$ cat config.mk
export PLATFORM = ihp-sg13g2
export DESIGN_NAME = event_rate_meter_flat
export DESIGN_NICKNAME = d
export VERILOG_FILES = /design/src/rtl/event_rate_meter_if.sv /design/src/rtl/event_rate_meter.sv /design/src/flat_wrapper.sv
export SDC_FILE = /design/constraint.sdc
export NUM_CORES = 1
export LEC_CHECK = 0
export BUFFER_PORTS_ARGS = -buffer_cell sg13g2_buf_2
export CORE_AREA = 20 20 120 123
export DETAILED_ROUTE_END_ITERATION = 10
export DIE_AREA = 0 0 140 143
export SYNTH_ARGS = -nofsm -noshare
export SYNTH_HDL_FRONTEND = slang
export SYNTH_SLANG_ARGS = --single-unit
$ cat constraint.sdc
create_clock -name clk -period 1.6 [get_ports clk]
set_clock_uncertainty 0.15 [all_clocks]
set_input_delay 0.08 -clock clk [delete_from_list [all_inputs] [get_ports clk]]
set_output_delay 0.08 -clock clk [all_outputs]
set_load 0.02 [all_outputs]
$ cat src/rtl/event_rate_meter_if.sv
// Bus bundle for event_rate_meter: control inputs, the event line and the latched result.
interface event_rate_meter_if #(
  parameter int WIDTH = 8
);
  logic             enable;
  logic [1:0]       edge_sel;
  logic             evt_in;
  logic [WIDTH-1:0] LED;
  logic             done;
  logic             ovf;

  modport master (output enable, edge_sel, evt_in, input LED, done, ovf);
  modport slave  (input enable, edge_sel, evt_in, output LED, done, ovf);
endinterface

$ cat src/rtl/event_rate_meter.sv
// Counts qualified edges of an asynchronous event line over a fixed gate window
// and latches the saturated count onto LED once per window.
module event_rate_meter #(
  parameter int GATE_CYCLES = 50_000_000,
  parameter int WIDTH       = 8
) (
  input  logic              clk,
  input  logic              reset,
  event_rate_meter_if.slave bus
);
  localparam int               GW        = $clog2(GATE_CYCLES);
  localparam logic [GW-1:0]    GATE_LAST = GW'(GATE_CYCLES - 1);
  localparam logic [WIDTH-1:0] ACC_MAX   = '1;

  typedef enum logic {IDLE, MEASURE} state_t;

  state_t           r_state;
  state_t           w_state_next;
  logic             r_sync1, r_sync2, r_prev;
  logic [GW-1:0]    r_gate;
  logic [WIDTH-1:0] r_acc;
  logic [WIDTH-1:0] r_led;
  logic             r_sat, r_done, r_ovf;
  logic             w_rise, w_fall, w_ev, w_acc_full, w_terminal;
  logic [WIDTH-1:0] w_acc_inc;

  assign w_rise     = r_sync2 & ~r_prev;
  assign w_fall     = ~r_sync2 & r_prev;
  assign w_ev       = (bus.edge_sel == 2'b01) ? w_fall :
                      (bus.edge_sel == 2'b10) ? (w_rise | w_fall) : w_rise;
  assign w_acc_full = (r_acc == ACC_MAX);
  assign w_acc_inc  = (w_ev && !w_acc_full) ? r_acc + 1'b1 : r_acc;
  assign w_terminal = (r_state == MEASURE) && (r_gate == GATE_LAST);

  // Leaving MEASURE on a low enable covers both the mid-window abort and the
  // terminal cycle; the datapath decides whether the window is published.
  always_comb begin
    // NOTE: every signal written here gets a default first so no latch is inferred.
    w_state_next = r_state;
    case (r_state)
      IDLE:    if (bus.enable)  w_state_next = MEASURE;
      MEASURE: if (!bus.enable) w_state_next = IDLE;
      default: w_state_next = IDLE;
    endcase
  end

  always_ff @(posedge clk) begin
    if (!reset) r_state <= IDLE;
    else        r_state <= w_state_next;
  end

  always_ff @(posedge clk) begin
    // NOTE: state is updated with non-blocking assignments so every flop sees pre-edge values.
    if (!reset) begin
      r_sync1 <= 1'b0;
      r_sync2 <= 1'b0;
      r_prev  <= 1'b0;
      r_gate  <= '0;
      r_acc   <= '0;
      r_sat   <= 1'b0;
      r_led   <= '0;
      r_done  <= 1'b0;
      r_ovf   <= 1'b0;
    end else begin
      r_sync1 <= bus.evt_in;
      r_sync2 <= r_sync1;
      r_prev  <= r_sync2;
      r_done  <= 1'b0;
      if (w_terminal) begin
        // The window completes even if enable drops in this very cycle.
        r_led  <= w_acc_inc;
        r_ovf  <= r_sat | (w_acc_full & w_ev);
        r_done <= 1'b1;
        r_gate <= '0;
        r_acc  <= '0;
        r_sat  <= 1'b0;
      end else if (r_state == IDLE || !bus.enable) begin
        r_gate <= '0;
        r_acc  <= '0;
        r_sat  <= 1'b0;
      end else begin
        r_gate <= r_gate + 1'b1;
        r_acc  <= w_acc_inc;
        r_sat  <= r_sat | (w_acc_full & w_ev);
      end
    end
  end

  assign bus.LED  = r_led;
  assign bus.done = r_done;
  assign bus.ovf  = r_ovf;
endmodule

$ cat src/flat_wrapper.sv
// flat-port wrapper written by rule: the top's interface ports become plain ports
module event_rate_meter_flat 
#(
  parameter int GATE_CYCLES = 50_000_000,
  parameter int WIDTH       = 8
)
  (clk, reset, bus_enable, bus_edge_sel, bus_evt_in, bus_LED, bus_done, bus_ovf);
  event_rate_meter_if #(.WIDTH(WIDTH)) bus_i ();
  input  logic clk;
  input  logic reset;
  input wire logic [$bits(bus_i.enable)-1:0] bus_enable;
  input wire logic [$bits(bus_i.edge_sel)-1:0] bus_edge_sel;
  input wire logic [$bits(bus_i.evt_in)-1:0] bus_evt_in;
  output wire logic [$bits(bus_i.LED)-1:0] bus_LED;
  output wire logic [$bits(bus_i.done)-1:0] bus_done;
  output wire logic [$bits(bus_i.ovf)-1:0] bus_ovf;
  assign bus_i.enable = bus_enable;
  assign bus_i.edge_sel = bus_edge_sel;
  assign bus_i.evt_in = bus_evt_in;
  assign bus_LED = bus_i.LED;
  assign bus_done = bus_i.done;
  assign bus_ovf = bus_i.ovf;
  event_rate_meter #(.GATE_CYCLES(GATE_CYCLES), .WIDTH(WIDTH)) u_core (.clk(clk), .reset(reset), .bus(bus_i));
endmodule
======== Yosys cells after proc, flatten, opt, wreduce, memory -nomap -nowiden ========
Index checks and enable logic that the tools add are counted.
storage, ports and cells
  register bits after elaboration ......... 49
  output and inout port bits .............. 10
operators by class
  reductions and logical operators ........ 6
  bitwise operators ....................... 9
  eq/ne operators ......................... 4
  add/sub/neg operators ................... 2
  muxes and demuxes ....................... 5
operators with widths
  cell                                                                   number
  26-bit by 1-bit adder with 26-bit output, second input constant        1
  26-bit equality test, second input constant                            1
  8-bit by 1-bit adder with 8-bit output, second input constant          1
  8-bit equality test, second input constant                             1
  8-bit 2-to-1 mux                                                       1
  1-bit 2-to-1 mux                                                       4
  1-bit inverter                                                         4
  1-bit AND                                                              3
  3-bit OR reduction                                                     1
  2-bit by 1-bit equality test with 1-bit output, second input constant  1
  2-bit equality test, second input constant                             1
  1-bit logical AND                                                      2
  1-bit zero test                                                        2
  1-bit bitwise OR                                                       2
  1-bit logical OR                                                       1

======== Longest topological paths before layout ========
Gate-level depths: netlist of run 1.
  depth in word-level cells ............... 7
  mapped depth ............................ 8

======== Worst setup path before layout of run 1 ========
No wires, ideal clock.
  path type ............................... reg-to-reg
  start ................................... register u_core.r_gate[1]
  end ..................................... register u_core.r_gate[25]
  arrival time ............................ 1.046 ns
  buffers on the path ..................... 1
  cell stages (with the launch flop) ...... 7
  library setup time ...................... 0.120 ns
  data required time ...................... 1.330 ns
  path slack .............................. 0.284 ns
  cells stage by stage .................... dfrbpq_1 nand4_1 nor4_2 buf_8 nand4_1 xor2_1 nor2_2
between the ends
  word-level cells in the longest chain between the ends .. 3
  elaborated cells on any way between the ends .. 4
  those cells by class .................... add/sub: 1; eq/ne: 1; reduce/logical: 2
ends and longest elaborated chain
  element                                                                                           RTL line                RTL
  start: declaration                                                                                event_rate_meter.sv:20  logic [GW-1:0] r_gate;
  start signal: assignment                                                                          event_rate_meter.sv:82  r_gate <= r_gate + 1'b1;
  parallel branches: the longest is 3 deep, another holds 26-bit by 1-bit adder with 26-bit output  --
Several ways; the timed one is not identified.
A chain may end at the register's enable or synchronous reset.

======== Final worst setup path of run 1 ========
  start ................................... register u_core.r_gate[5]
  end ..................................... register u_core.r_gate[22]
Same word-level chain as after synthesis.

==> impl_metrics.yaml, run 1 <==
floorplan:
  io_pins: 16
  die_w_um: 140
  num_rows: 26
  nWellTaps: 0
  floorplan.initialDensity: 0.449
  core_sq_um: 9810
  die_h_um: 143
  die-area_sq_um: 20000
critical_path:
  cp-end-kind: "flop"
  worstPathCellList: "nand4_1, nor4_2, buf_1, nand4_1, xor2_1, nor2_1"
  cp_max_fo: 7
  arrival_ps: 1440
  worst-path-buf-inv: 1
  critical_path.max_stage_delay_ps: 250
  rrSetupSlack_ps: 120
  worstSetupPathType: "flop to flop"
  cp_top_family: "simple AND/OR/NAND/NOR gates"
  required_ps: 1560
  start_kind: "flop"
  slowest_stage: "nand4_1"
  cp_common_cell: "nand4_1"
routing:
  route.antenna.remaining_nets: 0
  routed_wl_um: 6380
  vias_per_cell: 5.27
  remaining_drc_errors: 0
  vias: 1764
  wl_per_cell_um: 19.1
  drtPass1Iterations: 4
  drt_iter0_markers: 56
timing:
  min_period_over_period: 0.925
  drv_fanout: 0
  whs_ps: 118
  slew_headroom: 0.843
  setup_violations: 0
  max_clock_freq_mhz: 676
  final_hold_viol_count: 0
  slew_viol_final: 0
  fin_crit_ps: 1480
  tightest_slew_ps: 394
  rsz0062_at_grt: "false"
  fin_tns_setup_ps: 0
clock_tree:
  htreeDepth: 3
  cts_buffers: 9
  clk_path_buf_depth: 2
  clkSinkCount: 49
  path_clk_slew_ps: 50
  ctsResizeCount: 0
  root_buffer: "buf_4"
  cts_tree: "built"
  insertion_delay_ps: 230
logic_synthesis:
  synth-seq-cells: 49
  synthDistinctLibCells: 27
  yosysWarnings: 1
  syn_area_sq_um: 4400
  syn_inst: 249
  avgSynthCellArea_sq_um: 17.7
  seq_area_frac_synth: 0.545
power:
  power.switching_uw: 306
  clock_power_share: 0.226
  leakagePower_uw: 0.314
  seqPwrFrac: 0.754
  switching_share: 0.139
  p_int_uw: 1890
  pwr-share-comb: 0.020
  peakVddDrop_mv: 5.71
  power_density_nw_per_um2: 432
global_route:
  antenna_found_initial: 0
  grt.total_usage: 0.0475
  grt_pass1_wl_um: 10600
  grt-ovfl-total: 0
  first_global_vias: 1853
  grt_max_degree: 9
finish:
  fin_nets: 336
  nFillCells: 548
  syn2layout_area_growth_pct: 15.7
  seq_area_sq_um: 2400
  multi_input_area_sq_um: 1760
  drive_gt1_frac: 0.0955
  n_antenna_cell: 0
placement:
  io_buffers: 15
  dpl.hpwl_um: 4740
  place_congestion: 0.469
hold_path:
  hp-class: "flop to flop"
run_status:
  status: "finished, final reports clean"
job:
  drv_cap: 0
-- power by group through the flow --
| stage | Sequential [uW] | Clock [uW] | Combinational (uW) |
|---|---|---|---|
| floorplan | 1680 | 0 | 29.1 |
| finish | 1660 | 497 | 45.1 |
| CTS | 1660 | 521 | 43.4 |
| detailed placement | 1680 | 0 | 36.1 |
| global placement | 1680 | 0 | 36.0 |
| global route | 1650 | 564 | 52.0 |
-- Yosys cell counts, drive strengths merged --
| library cell | count | area (sq um) |
|---|---|---|
| xnor2 | 8 | 116 |
| and2 | 9 | 81.6 |
| tiehi | 1 | 7.26 |
| nand2 | 15 | 112 |
| dfrbpq | 49 | 2400 |
| nor3 | 1 | 9.07 |
| and4 | 5 | 74.4 |
| a21oi | 15 | 136 |
| mux2 | 5 | 90.7 |
| and3 | 4 | 50.8 |
| inv | 12 | 65.3 |
| xor2 | 16 | 232 |
| nor2b | 4 | 36.3 |
| nor4 | 6 | 76.2 |
| nand4 | 8 | 87.1 |
| nand3 | 21 | 191 |
| nand2b | 4 | 36.3 |
| o21ai | 12 | 109 |
| buf | 11 | 167 |
| a221oi | 1 | 14.5 |
| nor2 | 42 | 308 |
-- cell usage in the layout, fill, tap and decap left out, drive strengths merged --
| master | instances |
|---|---|
| nor4 | 6 |
| nand4 | 8 |
| o21ai | 12 |
| and4 | 5 |
| xor2 | 16 |
| dlygate4sd3 | 5 |
| a21oi | 15 |
| nand3 | 21 |
| nor2 | 42 |
| xnor2 | 8 |
| inv | 19 |
| and3 | 4 |
| mux2 | 5 |
| a221oi | 1 |
| dfrbpq | 49 |
| nand2b | 4 |
| tiehi | 49 |
| and2 | 9 |
| nor3 | 1 |
| nand2 | 15 |
| nor2b | 4 |
| buf | 37 |
-- flip-flops by register name (all words and copies together), names as in the netlist --
name,count
u_core.bus.LED,8
u_core.bus.done,1
u_core.bus.ovf,1
u_core.r_acc,8
u_core.r_gate,26
u_core.r_prev,1
u_core.r_sat,1
u_core.r_state,1
u_core.r_sync1,1
u_core.r_sync2,1
-- kinds of logic after synthesis --
group / share of synthesized area
AND/OR/NAND/NOR: 0.242
flip-flops: 0.545
AO/OA/AOI/OAI: 0.0589
XOR/XNOR: 0.0791
buffers and inverters: 0.0528
multiplexers: 0.0206
other: 0.00165
-- timing repair --
action	CTS	global route
hold buffers	5	0
setup buffers	0	2
setup endpoints to repair	0	9
endpoints found under the hold margin	10	0
-- worst paths after layout --
kind,from,to,cells after the start
worst max-delay path,u_core.r_gate[5],u_core.r_gate[22],6
worst min-delay path,u_core.r_sync1,u_core.r_sync2,1
worst max register to register,u_core.r_gate[5],u_core.r_gate[22],6
worst min register to register,u_core.r_sync1,u_core.r_sync2,1
-- cell type report --
type / instances / share of cell area
Multi-Input combinational cell: 176 / 0.346
Timing Repair Buffer: 33 / 0.0666
Clock inverter: 7 / 0.00748
Tie cell: 49 / 0.0699
Clock buffer: 9 / 0.0257
Inverter: 12 / 0.0128
Sequential cell: 49 / 0.471
-- routing by layer --
layer | track usage | wire (um) | vias to the layer above
Metal1 | - | - | 991
Metal2 | 0.113 | 3200 | 743
Metal3 | 0.0814 | 2990 | 30
Metal4 | 0 | 194 | 0
Metal5 | 0 | 0 | -
-- through the flow --
step	worst slack, ps	instances	cell area [sq um]	util	power [uW]
after floorplan	284	297	4750	-	1710
after global placement	70.3	312	4820	0.492	1720
after detailed placement	23.0	312	4820	0.492	1720
after CTS	12.4	333	5070	0.517	2220
after global routing	17.0	335	5090	0.519	2270
final	120	335	5090	0.519	2200
Power figures use the tool's default switching activity.
==> run 2, diff against run 1 <==
--- a/config.mk
+++ b/config.mk
@@ -5,10 +5,10 @@
 export SDC_FILE = /design/constraint.sdc
 export NUM_CORES = 1
 export LEC_CHECK = 0
-export BUFFER_PORTS_ARGS = -buffer_cell sg13g2_buf_2
 export CORE_AREA = 20 20 120 123
 export DETAILED_ROUTE_END_ITERATION = 10
 export DIE_AREA = 0 0 140 143
+export DONT_BUFFER_PORTS = 1
 export SYNTH_ARGS = -nofsm -noshare
 export SYNTH_HDL_FRONTEND = slang
 export SYNTH_SLANG_ARGS = --single-unit
==> run 2 against run 1 <==
Against the previous run: wire length decreased by 3.8%; largest power group unchanged; worst setup slack worse by 17 ps; clock power is 1% lower; worst hold slack got worse by 1.2 ps; combinational power decreased by 15%; non-clock buffer count decreased by 14; die area is the same.
==> impl_metrics.yaml, run 2 (synthesized netlist as in run 1, its figures left out) <==
run_status:
  status: "finished, final reports clean"
critical_path:
  arrival_ps: 1450
  rrSetupSlack_ps: 120
  r2r_end: "u_core.r_gate[22]"
  cp-end-kind: "flop"
  required_ps: 1550
  rr_startpoint: "u_core.r_gate[4]"
  start_kind: "input port"
  worstRegToRegCells: 6
  worstSetupPathType: "input port to flop"
  cp_max_fo: 8
floorplan:
  die_h_um: 143
  core_sq_um: 9810
  floorplan.initialDensity: 0.449
  num_rows: 26
  io_pins: 16
  die_w_um: 140
  die-area_sq_um: 20000
  nWellTaps: 0
routing:
  vias: 1695
  routed_wl_um: 6140
  vias_per_cell: 5.28
  dr_wl_metal4_um: 37
  wl_per_cell_um: 19.1
  remaining_drc_errors: 0
  drt_iter0_markers: 56
  drtPass1Iterations: 4
  route.metal3.wl_um: 2790
  drt-metal2-wl_um: 3310
  route.antenna.remaining_nets: 0
hold_path:
  min_to: "u_core.r_sync2"
  hp-class: "flop to flop"
  hold_start: "u_core.r_sync1"
  min_path_cells: 1
timing:
  whs_ps: 116
  drv_fanout: 0
  max_clock_freq_mhz: 668
  setup_violations: 0
  tightest_slew_ps: 377
  min_period_over_period: 0.936
  slew_viol_final: 0
  fin_crit_ps: 1500
  slew_headroom: 0.849
  final_hold_viol_count: 0
finish:
  final_cell_mix: "dfrbpq_1 (49), tiehi (49), nor2_1 (41)"
  finalNonFillerCells: 321
  stdcell_area_sq_um: 4940
  largest-register: "u_core.r_gate"
  n_antenna_cell: 0
  largest_reg_flops: 26
  fin_nets: 322
  syn2layout_area_growth_pct: 12.1
  drive_gt1_frac: 0.0498
placement:
  place_congestion: 0.476
  placed_cell_area_sq_um: 4660
  dpl.hpwl_um: 4680
  placed_cells: 297
  io_buffers: 0
clock_tree:
  insertion_delay_ps: 230
  root_buffer: "buf_4"
  cts_tree: "built"
  htreeDepth: 3
  clk_path_buf_depth: 2
  clkSinkCount: 49
  path_clk_slew_ps: 50
  cts_buffers: 9
power:
  p_int_uw: 1890
  peakVddDrop_mv: 3.31
  power_uw: 2190
  power_density_nw_per_um2: 443
  leakagePower_uw: 0.317
  clock_power_share: 0.224
  power.switching_uw: 298
  switching_share: 0.136
  seqPwrFrac: 0.758
  pwr-share-comb: 0.018
global_route:
  grt_max_degree: 14
  first_global_vias: 1763
  grt_pass1_wl_um: 10200
  grt.total_usage: 0.0458
  grt-ovfl-total: 0
  antenna_found_initial: 0
job:
  drv_cap: 0
## run 2: changes by cell type in the layout (fill, tap and decap cells not counted)
| cell | before | now |
|---|---|---|
| nand2b_1 | 4 | 3 |
| nand2b_2 | 0 | 1 |
| buf_1 | 9 | 13 |
| buf_2 | 17 | 2 |
| dlygate4sd3_1 | 5 | 4 |
| buf_4 | 10 | 9 |
| buf_8 | 1 | 0 |
## run 2: area by class of cell
cell class,instances,area [sq um]
clock buffer,9,131
tie,49,356
timing repair buffer,19,178
fill,580,4880
inverter,12,65.3
clock inverter,7,38.1
multi-input combinational,176,1770
sequential,49,2400
## run 2: power groups by stage
stage | clock, uW | combinational (uW) | sequential [uW]
global route | 552 | 45.2 | 1650
CTS | 510 | 35.6 | 1660
finish | 490 | 38.5 | 1660
global placement | 0 | 26.3 | 1680
floorplan | 0 | 29.1 | 1680
detailed placement | 0 | 26.4 | 1680
## run 2: timing repair
item	CTS	global route
setup buffers	0	2
resized for setup	0	2
hold buffers	4	0
endpoints found under the hold margin	17	0
endpoints found under the setup margin	0	28
## run 2: routing by layer
metal / GRT usage / vias up / share of wire
Metal1: - / 967 / -
Metal2: 0.113 / 720 / 0.54
Metal3: 0.0757 / 8 / 0.45
Metal4: 0 / 0 / 0.0060
Metal5: 0 / - / 0
## run 2: stage by stage
stage / TNS [ps] / worst slack, ps / utilization
after floorplan: 0 / 284 / -
after global placement: 0 / 118 / 0.475
after detailed placement: 0 / 96.4 / 0.475
after CTS: 0 / 74.9 / 0.499
after global routing: -9.63 / -7.11 / 0.503
final: 0 / 103 / 0.503
## run 2: how the worst max path moves through the flow
stage	from	to	slack, ps	depth (start not counted)
finish	reset	u_core.r_acc[1]	100	8
global route	reset	u_core.r_gate[8]	-7	8
CTS	u_core.r_gate[5]	u_core.r_gate[22]	70	6
detailed placement	u_core.r_gate[5]	u_core.r_gate[22]	100	6
global placement	u_core.r_gate[5]	u_core.r_gate[22]	120	6
floorplan	u_core.r_gate[1]	u_core.r_gate[25]	280	6
## run 2: critical path, cell delays in order
cell and delay [ps]:
dlygate4sd3_1 350, buf_1 160, buf_2 170, and2_1 110, nand2_1 110, nand2b_2 190
buf_1 180, a21oi_1 90
==> run 3, diff against run 2 <==
==> constraint.sdc (replaced) <==
create_clock -name clk -period 1.4 [get_ports clk]
set_clock_uncertainty 0.15 [all_clocks]
set_input_delay 0.07 -clock clk [delete_from_list [all_inputs] [get_ports clk]]
set_output_delay 0.07 -clock clk [all_outputs]
set_load 0.02 [all_outputs]
==> run 3 against run 2 <==
Against the previous run: register-to-register slack worse by 30 ps; sequential share of layout area shrank 1.9 points; first-iteration DRC count up 25%; sequential power increased by 14%; worst hold slack better by 7.1 ps; power is 15% higher; wire length rose by 6.8%; global-route usage up 0.13 points; highest routed layer unchanged.
==> impl_metrics.yaml, run 3 (synthesized netlist as in run 1, its figures left out) <==
routing:
  remaining_drc_errors: 0
  drt_iter0_markers: 70
  vias: 1788
  drtPass1Iterations: 4
  vias_per_cell: 5.29
  routed_wl_um: 6560
  route.antenna.remaining_nets: 0
  wl_per_cell_um: 19.4
timing:
  layout_setup_ws_ps: 94.0
  slew_headroom: 0.822
  fin_tns_setup_ps: 0
  min_period_over_period: 0.933
  setup_violations: 0
  slew_viol_final: 0
  tightest_slew_ps: 446
  fin_crit_ps: 1310
  drv_fanout: 0
  final_hold_viol_count: 0
  max_clock_freq_mhz: 766
finish:
  final_cell_mix: "tiehi (49), dfrbpq_1 (43), nor2_1 (41)"
  drive_gt1_frac: 0.0888
  utilization: 0.526
  seq_area_sq_um: 2410
  finalNonFillerCells: 338
  nFillCells: 551
  syn2layout_area_growth_pct: 17.1
  final_common_cell: "tiehi"
  multi_input_area_sq_um: 1790
  n_antenna_cell: 0
  largest_reg_flops: 26
  largest-register: "u_core.r_gate"
  fin_nets: 339
floorplan:
  io_pins: 16
  die_w_um: 140
  core_sq_um: 9810
  die-area_sq_um: 20000
  floorplan.initialDensity: 0.449
  nWellTaps: 0
  die_h_um: 143
  num_rows: 26
clock_tree:
  clk_path_buf_depth: 2
  insertion_delay_ps: 230
  clkSinkCount: 49
  root_buffer: "buf_4"
  htreeDepth: 3
  path_clk_slew_ps: 50
  cts_buffers: 9
  cts_tree: "built"
job:
  drv_cap: 0
power:
  peakVddDrop_mv: 4.61
  power_uw: 2520
  leakagePower_uw: 0.309
  power_density_nw_per_um2: 488
global_route:
  antenna_found_initial: 0
  first_global_vias: 1819
  grt.total_usage: 0.0471
  grt_max_degree: 14
  grt_pass1_wl_um: 10400
  grt-ovfl-total: 0
hold_path:
  hold_start: "u_core.r_sync1"
  hp-class: "flop to flop"
  min_path_cells: 1
  min_to: "u_core.r_sync2"
placement:
  placed_cells: 313
  dpl.hpwl_um: 4870
  io_buffers: 0
  place_congestion: 0.474
  preCtsSetupSlack_ps: 38.6
critical_path:
  cp_common_cell: "and4_2"
  rr_startpoint: "u_core.r_gate[3]"
  cp_max_fo: 7
  r2r_end: "u_core.bus.LED[6]"
  worst-path-buf-inv: 0
  arrival_ps: 1260
  worstRegToRegCells: 5
  cp_top_family: "simple AND/OR/NAND/NOR gates"
  cp-end-kind: "flop"
  critical_path.max_stage_delay_ps: 250
  start_kind: "flop"
  worstSetupPathType: "flop to flop"
  slowest_stage: "and4_2"
  crit_cells: 5
  rrSetupSlack_ps: 90
  required_ps: 1350
  worstPathCellList: "and4_2, and4_1, and4_2, nand2_2, o21ai_1"
run_status:
  status: "finished, final reports clean"
==> run 3: worst max path at each step <==
stage	startpoint	to	slack, ps
floorplan	u_core.r_gate[1]	u_core.r_gate[25]	80
global placement	u_core.r_gate[3]	u_core.bus.LED[3]	40
detailed placement	u_core.r_gate[3]	u_core.bus.LED[4]	40
CTS	u_core.r_gate[3]	u_core.bus.LED[4]	7
global route	u_core.r_gate[9]	u_core.r_gate[1]	-2
finish	u_core.r_gate[3]	u_core.bus.LED[6]	90
==> run 3: repair_timing <==
item                                    4_1_cts  5_1_grt
setup buffers                                 0        3
endpoints found under the setup margin        0       36
hold buffers                                  4        0
resized for setup                             0       12
endpoints found under the hold margin        17        0
==> run 3: power by group <==
group | internal [uW] | total [uW] | switching [uW]
sequential | 1890 | 1890 | 1.69
combinational | 19.2 | 51.6 | 32.4
clock | 252 | 574 | 321
==> run 3: layer usage <==
| metal | track usage | wire length (um) | part of all wire |
|---|---|---|---|
| Metal5 | 0 | 0 | 0 |
| Metal3 | 0.0789 | 3100 | 0.47 |
| Metal2 | 0.114 | 3320 | 0.51 |
| Metal4 | 0 | 148 | 0.023 |
==> run 3: cell type report <==
type / count / area share
clock buffers: 9 / 0.0253
clock inverters: 7 / 0.00739
inverters: 12 / 0.0127
multi-input cells: 176 / 0.347
flip-flops and latches: 49 / 0.468
tie cells: 49 / 0.0690
repair buffers: 36 / 0.0714
==> run 3: metrics by stage <==
| stage | area (sq um) | hold WS (ps) |
|---|---|---|
| 3_5_place_dp | 4850 | 12.6 |
| 6_report | 5160 | 123 |
| 4_1_cts | 5080 | 126 |
| 5_1_grt | 5160 | 127 |
| 3_3_place_gp | 4850 | 12.7 |
| 2_1_floorplan | 4750 | 11.2 |
